`config.mk`:
```
export PLATFORM = asap7
export DESIGN_NAME = pe_array_ctrl
export DESIGN_NICKNAME = d
export VERILOG_FILES = /design/src/rtl/pe_array_ctrl_pkg.sv /design/src/rtl/pe_array_ctrl_delay.sv /design/src/rtl/pe_array_ctrl.sv
export SDC_FILE = /design/constraint.sdc
export NUM_CORES = 1
export LEC_CHECK = 0
export ABC_CLOCK_PERIOD_IN_PS = 352
export BUFFER_PORTS_ARGS = -buffer_cell BUFx2_ASAP7_75t_R
export CAP_MARGIN = 15
export CORE_MARGIN = 2
export CORE_UTILIZATION = 43
export CORNER = WC
export CTS_CLUSTER_SIZE = 20
export DETAILED_ROUTE_END_ITERATION = 12
export PLACE_DENSITY = 0.71
export RECOVER_POWER = 25
export SLEW_MARGIN = 25
export SYNTH_ARGS = -nofsm -noshare
export SYNTH_HDL_FRONTEND = slang
export SYNTH_SLANG_ARGS = --single-unit
```
`constraint.sdc`:
```
# times in ps, capacitances in fF
create_clock -name clk -period 352 [get_ports clk]
set_clock_uncertainty 20 [all_clocks]
set_input_delay 70.4 -clock clk [delete_from_list [all_inputs] [get_ports clk]]
set_output_delay 70.4 -clock clk [all_outputs]
set_load 1 [all_outputs]
```
`src/rtl/pe_array_ctrl_pkg.sv`:
```
// Shared types and defaults for the PE array controller.
// Holds the FSM state encoding, the delay-line entry that carries a row
// issue down to the psum write port, and the default geometry constants.
package pe_array_ctrl_pkg;

    localparam int DEF_IMG_H    = 64;
    localparam int DEF_CH       = 1;
    localparam int DEF_PIPE_LAT = 3;

    // Row field in the delay-line entry is sized for the largest supported
    // image; the top truncates it to its own address width.
    localparam int ROW_W_MAX = 16;

    typedef enum logic [2:0] {
        ST_IDLE   = 3'd0,
        ST_LOAD_W = 3'd1,
        ST_STREAM = 3'd2,
        ST_DRAIN  = 3'd3,
        ST_DONE   = 3'd4
    } state_t;

    // One row issue travelling through the array latency.
    typedef struct packed {
        logic                 valid;
        logic [ROW_W_MAX-1:0] row;
        logic                 acc;
    } issue_t;

endpackage

```
`src/rtl/pe_array_ctrl_delay.sv`:
```
// ctrl_delay_line: fixed-depth shift register that delays each row issue by
// exactly DEPTH cycles so the psum write lines up with the array result.
module ctrl_delay_line
    import pe_array_ctrl_pkg::*;
#(
    parameter int DEPTH = DEF_PIPE_LAT
) (
    input  logic   clk,
    input  logic   rst,
    input  issue_t din,
    output issue_t dout
);

    issue_t stage [DEPTH];

    // Shift the entry one stage per cycle; stage DEPTH-1 is the output.
    always_ff @(posedge clk) begin
        if (rst) begin
            // NOTE: the stages are reset (not just the valid bits left to
            // drain) so an aborted pass can never emit a late psum write.
            for (int i = 0; i < DEPTH; i++) begin
                stage[i] <= '0;
            end
        end else begin
            stage[0] <= din;
            for (int i = 1; i < DEPTH; i++) begin
                stage[i] <= stage[i-1];
            end
        end
    end

    assign dout = stage[DEPTH-1];

endmodule

```
`src/rtl/pe_array_ctrl.sv`:
```
// pe_array_ctrl: sequences one layer pass over a row-stationary PE array.
// Per channel: load filter/bias, stream IMG_H-2 triple-row reads, then wait
// PIPE_LAT cycles for the last results to be written to the psum buffer.
// Optional feature: define DONE_IRQ_EN to add a sticky completion interrupt
// (ports irq_clr/irq); without it those ports and their logic are absent.
module pe_array_ctrl
    import pe_array_ctrl_pkg::*;
#(
    parameter int IMG_H    = DEF_IMG_H,
    parameter int CH       = DEF_CH,
    parameter int PIPE_LAT = DEF_PIPE_LAT
) (
    input  logic                    clk,
    input  logic                    rst,
    input  logic                    start,
    output logic                    w_load,
    output logic [$clog2(CH):0]     w_ch,
    output logic                    if_rd_en,
    output logic [$clog2(IMG_H)-1:0] if_row_addr,
    output logic                    ps_we,
    output logic [$clog2(IMG_H)-1:0] ps_row_addr,
    output logic                    ps_acc,
    output logic                    busy,
    output logic                    done
`ifdef DONE_IRQ_EN
    ,
    input  logic                    irq_clr,
    output logic                    irq
`endif
);

    localparam int ROW_W = $clog2(IMG_H);
    localparam int CH_W  = $clog2(CH) + 1;
    localparam int LAT_W = $clog2(PIPE_LAT + 1);
    localparam int NROW  = IMG_H - 2;

    localparam logic [ROW_W-1:0] ROW_LAST = ROW_W'(NROW - 1);
    localparam logic [LAT_W-1:0] LAT_LAST = LAT_W'(PIPE_LAT - 1);
    localparam logic [CH_W-1:0]  CH_LAST  = CH_W'(CH - 1);

    state_t           state;
    logic [ROW_W-1:0] row_cnt;
    logic [CH_W-1:0]  ch_cnt;
    logic [LAT_W-1:0] lat_cnt;

    issue_t issue_in;
    issue_t issue_out;
    logic   unused_row_bits;

    // Pass sequencer: every counter terminal value forces a state exit, so
    // none of them can wrap.
    always_ff @(posedge clk) begin
        if (rst) begin
            // NOTE: sequential state uses non-blocking assignments so every
            // register samples the pre-edge values of the others.
            state   <= ST_IDLE;
            row_cnt <= '0;
            ch_cnt  <= '0;
            lat_cnt <= '0;
        end else begin
            case (state)
                ST_IDLE: begin
                    if (start) begin
                        state  <= ST_LOAD_W;
                        ch_cnt <= '0;
                    end
                end
                ST_LOAD_W: begin
                    state   <= ST_STREAM;
                    row_cnt <= '0;
                end
                ST_STREAM: begin
                    if (row_cnt == ROW_LAST) begin
                        state   <= ST_DRAIN;
                        row_cnt <= '0;
                        lat_cnt <= '0;
                    end else begin
                        row_cnt <= row_cnt + 1'b1;
                    end
                end
                ST_DRAIN: begin
                    if (lat_cnt == LAT_LAST) begin
                        lat_cnt <= '0;
                        if (ch_cnt == CH_LAST) begin
                            state <= ST_DONE;
                        end else begin
                            state  <= ST_LOAD_W;
                            ch_cnt <= ch_cnt + 1'b1;
                        end
                    end else begin
                        lat_cnt <= lat_cnt + 1'b1;
                    end
                end
                ST_DONE: begin
                    // Clearing here keeps w_ch at 0 throughout IDLE.
                    state  <= ST_IDLE;
                    ch_cnt <= '0;
                end
                default: begin
                    state <= ST_IDLE;
                end
            endcase
        end
    end

    // State-decoded strobes and the entry pushed into the delay line.
    always_comb begin
        // NOTE: every output gets a default first so no path leaves one
        // unassigned and infers a latch.
        w_load      = 1'b0;
        if_rd_en    = 1'b0;
        if_row_addr = '0;
        busy        = (state != ST_IDLE);
        done        = 1'b0;
        w_ch        = ch_cnt;
        issue_in    = '0;
        case (state)
            ST_LOAD_W: w_load = 1'b1;
            ST_STREAM: begin
                if_rd_en       = 1'b1;
                if_row_addr    = row_cnt;
                issue_in.valid = 1'b1;
                issue_in.row   = ROW_W_MAX'(row_cnt);
                issue_in.acc   = (ch_cnt != '0);
            end
            ST_DONE:   done = 1'b1;
            default:   ;
        endcase
    end

    ctrl_delay_line #(
        .DEPTH (PIPE_LAT)
    ) u_delay (
        .clk  (clk),
        .rst  (rst),
        .din  (issue_in),
        .dout (issue_out)
    );

    // Psum write port comes straight off the delayed entry; address and acc
    // are forced to 0 whenever no write is in progress.
    always_comb begin
        ps_we       = issue_out.valid;
        ps_row_addr = issue_out.valid ? issue_out.row[ROW_W-1:0] : '0;
        ps_acc      = issue_out.valid & issue_out.acc;
    end

    // Upper row bits are always zero for this IMG_H.
    assign unused_row_bits = ^issue_out.row;

`ifdef DONE_IRQ_EN
    // Sticky completion interrupt: set on done, cleared by irq_clr, set wins.
    always_ff @(posedge clk) begin
        if (rst) begin
            irq <= 1'b0;
        end else if (done) begin
            irq <= 1'b1;
        end else if (irq_clr) begin
            irq <= 1'b0;
        end
    end
`endif

endmodule

```
==> qor.yml, run 1 <==
logic_synthesis:
  synth_top_area_share: 0.499
  yosys_warnings: 2
  synth_seq_area_share: 0.499
  synth_commonest_cells: "NOR2x1, DFFHQNx1, INVx1"
  synth_top_cell_by_area: "DFFHQNx1"
  synthArstFlopShare: 0
  yosysMostFrequentCell: "NOR2x1"
  ys_ff_latch: 32
  syn-cell-area_sq_um: 18.7
  synth_cell_types: 27
  synth_ff_type: "DFFHQNx1"
  avgSynthCellArea_sq_um: 0.135
  synth_area_leaders: "DFFHQNx1, NOR2x1, XNOR2x2, AND3x1, INVx1"
  syn_inst: 138
clock_network:
  cts_made_buffers: 5
  clk_latency_ps: 73
  cts_max_level: 2
  clkTransAtPathRegs_ps: 44
  cts.sinks: 32
  hold_buffers: 0
  cts_tree: "built"
  cts_root_buf: "BUFx2"
  clk_path_buf_depth: 2
power_and_ir_drop:
  power_frac_comb: 0.123
  total_power_mw: 0.153
  switchingPower_mw: 0.0378
  p_per_area_mw_per_mm2: 6870
  p_leak_nw: 276
  clock_power_share: 0.299
  p_seq_frac: 0.578
  swShare: 0.248
  internal_power_mw: 0.114
  irDropWorstVdd_mv: 2.42
run_status:
  violations: "setup timing"
  status: "finished, violations left"
die:
  core_area_sq_um: 40.6
  start_util: 0.461
  die-height_microns: 10.6
  ios: 22
  die_area_sq_um: 112
  die_w_microns: 10.6
  row_count: 23
timing:
  worstMarginPinSlew_ps: 105
  fin_ws_ps: -68.2
  fmax_mhz: 2380
  max_slew_margin: 0.672
  drv_slew: 0
  hold_viol: 0
  rsz0062_at_grt: "yes"
  period_minus_slack_ps: 420
  period_share: 1.19
  holdWs_ps: 5.63
  finalSetupViolations: 10
placement:
  port_buffers: 19
  dpl.hpwl_microns: 210
  gp_congestion: 0.495
run:
  drv_cap: 0
worst_hold_path:
  hold_depth: 2
  worstHoldEndpoint: "state[0]$_SDFFE_PP0P_"
  min_from: "rst"
  hold_path_class: "input pin to register"
setup_path:
  r2r_setup_slack_ps: 1
  cp-startpoint: "state[0]$_SDFFE_PP0P_"
  critical_path_class: "register to output pin"
  cp-start-kind: "register"
  r2r_cells: 6
  required_ps: 262
  r2r_start: "state[0]$_SDFFE_PP0P_"
  worstSetupEndpointType: "output pin"
  arrival_ps: 330
  worst-path-max-fanout: 9
  r2r-end: "row_cnt[5]$_SDFFE_PP0P_"
global_route:
  grt_use_total: 0.0319
  grt_pass1_wl_microns: 459
  gr-total-overflow: 0
  grt_pass1_vias: 1056
  grt_max_degree: 14
finish:
  fin_util: 0.547
  area_growth_syn_to_layout_pct: 18.8
  nFillCells: 207
  drive_above_1_share: 0.321
  diodes: 0
  final_nets: 168
drt:
  routed_wl_microns: 273
  vias: 1084
  wl_per_cell_microns: 1.29
  ant_nets: 0
  drc: 0
  avgViaCountPerCell: 5.14
  dr.pass1.iters: 2
  drt_iter0_drc: 54
-- worst max-delay path by stage --
stage                                          to  slack (ps)  depth (start not counted)
after detailed placement  row_cnt[5]$_SDFFE_PP0P_           9                          4
after global routing               if_row_addr[5]         -82                          5
after floorplan           lat_cnt[1]$_SDFFE_PP0P_         0.4                          5
after global placement    row_cnt[5]$_SDFFE_PP0P_          14                          4
final                              if_row_addr[5]         -68                          5
after CTS                          if_row_addr[5]         -66                          5
-- critical path, stage by stage, from the launching register on --
cell and delay [ps]:
DFFHQNx1 97, INVx1 25, OR3x1 48, BUFx6f 36
NOR2x1 19, BUFx3 30
-- placed cells by master (no fill, tap or decap), drive strengths merged, types with 2 or more instances in the layout --
| master | instances |
|---|---|
| AO21 | 4 |
| NAND2 | 3 |
| TIELO | 2 |
| INV | 15 |
| XNOR2 | 5 |
| AND3 | 9 |
| AND4 | 4 |
| BUF | 39 |
| DFFHQN | 32 |
| NOR2 | 36 |
| OR3 | 5 |
-- metal layers --
layer | track usage | share of wire | routed length, microns | vias to the layer above
M1 | - | - | - | 477
M2 | 0.0593 | 0.36 | 97 | 542
M3 | 0.0622 | 0.49 | 135 | 50
M4 | 0.0256 | 0.12 | 32 | 15
M5 | 0.00963 | 0.033 | 9 | 0
M6 | 0 | 0 | 0 | 0
M7 | 0 | 0 | 0 | -
-- flip-flops by register name, summed over array words and instances, names as in the netlist --
| signal | cells |
|---|---|
| lat_cnt | 2 |
| row_cnt | 6 |
| state | 3 |
| u_delay.stage | 21 |
-- per-stage QoR --
| step | TNS [ps] | worst slack (ps) | instances | instance area, sq um |
|---|---|---|---|---|
| finish | -593 | -68.2 | 211 | 22.2 |
| global route | -818 | -82.2 | 211 | 22.2 |
| CTS | -609 | -66.4 | 210 | 22.0 |
| detailed placement | 0 | 9.12 | 201 | 21.1 |
| global placement | 0 | 14.1 | 201 | 21.1 |
| floorplan | 0 | 0.442 | 139 | 18.8 |
-- power groups by stage --
stage                     Sequential [mW]  Clock [mW]  Combinational [mW]
final                              0.0882      0.0456              0.0188
after detailed placement           0.0918           0              0.0178
after global routing               0.0883      0.0489              0.0198
after CTS                          0.0882      0.0466              0.0186
after global placement             0.0917           0              0.0176
after floorplan                    0.0912           0              0.0159
-- logic make-up (layout without fill, tap and decap cells) --
family,after synthesis,in the layout,share of synthesized area
AO/OA/AOI/OAI,9,9,0.0523
AND/OR/NAND/NOR,62,62,0.299
other,1,2,0.00234
buffers and inverters,28,54,0.0959
XOR/XNOR,6,6,0.0515
flip-flops,32,32,0.499
-- cell type report --
| class | instances | area (sq um) | area share |
|---|---|---|---|
| Inverter | 15 | 0.685 | 0.0309 |
| Clock buffer | 7 | 0.598 | 0.0269 |
| Tap cell | 46 | 1.34 | 0.0604 |
| Sequential cell | 32 | 9.35 | 0.421 |
| Tie cell | 2 | 0.0875 | 0.00394 |
| Multi-Input combinational cell | 77 | 7.52 | 0.339 |
| Timing Repair Buffer | 32 | 2.62 | 0.118 |
-- timing repair --
| action | in CTS | in global routing |
|---|---|---|
| setup endpoints to repair | 17 | 22 |
| setup buffers | 2 | 1 |
| resized for setup | 11 | 7 |
| pin swaps | 1 | 6 |
| endpoints found under the hold margin | 0 | 0 |
(Power assumes the default switching activity.)
==> run 2: changes to the inputs <==
--- a/config.mk
+++ b/config.mk
@@ -5,15 +5,14 @@
 export SDC_FILE = /design/constraint.sdc
 export NUM_CORES = 1
 export LEC_CHECK = 0
-export ABC_CLOCK_PERIOD_IN_PS = 352
+export ABC_CLOCK_PERIOD_IN_PS = 510
 export BUFFER_PORTS_ARGS = -buffer_cell BUFx2_ASAP7_75t_R
 export CAP_MARGIN = 15
-export CORE_MARGIN = 2
 export CORE_UTILIZATION = 43
 export CORNER = WC
 export CTS_CLUSTER_SIZE = 20
 export DETAILED_ROUTE_END_ITERATION = 12
-export PLACE_DENSITY = 0.71
+export PLACE_DENSITY = 0.69
 export RECOVER_POWER = 25
 export SLEW_MARGIN = 25
 export SYNTH_ARGS = -nofsm -noshare
==> constraint.sdc (replaced) <==
# times in ps, capacitances in fF
create_clock -name clk -period 510 [get_ports clk]
set_clock_uncertainty 20 [all_clocks]
set_input_delay 102 -clock clk [delete_from_list [all_inputs] [get_ports clk]]
set_output_delay 102 -clock clk [all_outputs]
set_load 1 [all_outputs]
==> run 2 against run 1 <==
  * The run now ends clean
  * Count of clock-buffer cells in the layout unchanged
  * Sequential share of layout area increased by 1.7 points
  * Setup slack gained 86 ps
  * Register-to-register slack improved by 110 ps
  * Global-route usage up 1.3 points
  * First-iteration DRC count shrank 74%
  * Combinational power down 43%
  * Largest power group unchanged
==> qor.yml, run 2 (synthesis results as in run 1) <==
setup_path:
  critical_path_class: "register to output pin"
  cp_slowest_cell: "DFFHQNx1"
  cp-start-kind: "register"
  arrival_ps: 370
  required_ps: 388
  cp_top_family: "simple AND/OR/NAND/NOR gates"
  crit_chain: "OR3x1, NOR2x1, BUFx2"
  crit_buf_inv: 1
  worst-path-max-fanout: 10
  worstSetupEndpointType: "output pin"
  critPathMaxStageDelay_ps: 123
finish:
  finish.instance_area_sq_um: 21.3
  final_common_cell: "NOR2x1"
  fin_util: 0.503
  final_nets: 158
  multi_input_area_sq_um: 7.52
  drive_above_1_share: 0.263
  reg.largest.list: "u_delay.stage: 21 flops, row_cnt: 6 flops, state: 3 flops"
  largest_register_ffs: 21
  diodes: 0
  final-seq-area_sq_um: 9.33
  area_growth_syn_to_layout_pct: 14.0
  nFillCells: 218
  max_flop_register: "u_delay.stage"
  final_cell_mix: "NOR2x1, DFFHQNx1, BUFx2"
clock_network:
  post-cts-setup-buffers: 0
  clk_path_buf_depth: 2
  hold_buffers: 0
  clk_latency_ps: 74
  clkTransAtPathRegs_ps: 46
  cts_max_level: 2
  cts_root_buf: "BUFx2"
  cts_resized: 0
  cts.sinks: 32
  cts_made_buffers: 5
  cts_tree: "built"
run:
  drv_cap: 0
drt:
  wirelength_m2_microns: 91
  wl_m4_microns: 16
  highest_layer: "M5"
  ant_nets: 0
  dr.pass1.iters: 2
  wl_per_cell_microns: 1.22
  drt_iter0_drc: 14
  vias: 1076
  routed_wl_microns: 248
  drc: 0
  wl_m3_microns: 131
  avgViaCountPerCell: 5.27
timing:
  period_minus_slack_ps: 492
  holdWs_ps: 30.0
  fin_tns_setup_ps: 0
  max_slew_margin: 0.550
  drv_slew: 0
  rsz0062_at_grt: "no"
  finalSetupViolations: 0
  period_share: 0.965
  fmax_mhz: 2030
  hold_viol: 0
  worstMarginPinSlew_ps: 144
global_route:
  grt_use_total: 0.0447
  grt_pass1_vias: 1014
  gr-total-overflow: 0
  grt_pass1_wl_microns: 420
  grt_max_degree: 16
power_and_ir_drop:
  p_seq_frac: 0.571
  p_leak_nw: 244
  irDropWorstVdd_mv: 1.54
  p_per_area_mw_per_mm2: 5050
  power_frac_comb: 0.101
  switchingPower_mw: 0.0267
  swShare: 0.248
  internal_power_mw: 0.0806
  clock_power_share: 0.329
die:
  die_area_sq_um: 73.8
  core_area_sq_um: 42.3
  die-height_microns: 8.59
  start_util: 0.441
  die_w_microns: 8.59
  ios: 22
  row_count: 24
placement:
  port_buffers: 19
  gp_congestion: 0.481
  placed_area_sq_um: 20.6
  dpl.hpwl_microns: 189
run_status:
  status: "completed"
worst_hold_path:
  hold_path_class: "input pin to register"
==> run 2: changes by cell type in the layout (fill, tap and decap cells not counted), moves of 2 or more <==
cell and change:
BUFx2 +7, INVx2 -2, INVx1 +2, BUFx3 -15, BUFx4f -2
==> run 2: through the flow <==
stage	std cells	setup WS (ps)	power, mW
after floorplan	139	152	0.0738
after global placement	196	117	0.0745
after detailed placement	196	111	0.0747
after CTS	204	19.5	0.108
after global routing	204	0.300	0.110
final	204	17.9	0.108
==> run 2: worst register-to-register path, stage by stage, from the launching register on <==
cell	delay (ps)
DFFHQNx1	90
BUFx2	54
XOR2x2	67
AND5x1	67
XNOR2x2	38
AND3x2	40
==> run 2: power groups by stage <==
stage	clock, mW	sequential [mW]	combinational, mW
2_1_floorplan	0	0.0629	0.0109
3_3_place_gp	0	0.0638	0.0106
3_5_place_dp	0	0.0639	0.0108
4_1_cts	0.0357	0.0613	0.0108
5_1_grt	0.0377	0.0614	0.0113
6_report	0.0353	0.0614	0.0108
==> run 2: area by class of cell <==
| class | count | area share |
|---|---|---|
| clock buffer | 7 | 0.0301 |
| sequential | 32 | 0.438 |
| timing repair buffer | 22 | 0.0752 |
| multi-input combinational | 77 | 0.353 |
| tie | 2 | 0.00410 |
| inverter | 15 | 0.0308 |
| clock inverter | 1 | 0.00342 |
| tap | 48 | 0.0657 |
==> run 2: path summary, 6_finish.rpt <==
| kind | cells after the start | slack, ps | from | end |
|---|---|---|---|---|
| hold reg to reg | 1 | 46 | u_delay.stage[0][6]$_SDFF_PP0_ | u_delay.stage[0][24]$_SDFF_PP0_ |
| hold / removal | 2 | 30 | rst | state[0]$_SDFFE_PP0P_ |
| setup reg to reg | 5 | 114 | state[0]$_SDFFE_PP0P_ | row_cnt[5]$_SDFFE_PP0P_ |
| setup / recovery | 3 | 18 | state[1]$_SDFFE_PP0P_ | if_row_addr[5] |
==> run 2: routing by layer <==
layer  vias up  global-route usage
M3          42              0.0983
M7           -                   0
M1         458                   -
M6           0                   0
M5           0              0.0161
M2         557              0.0790
M4          19              0.0225
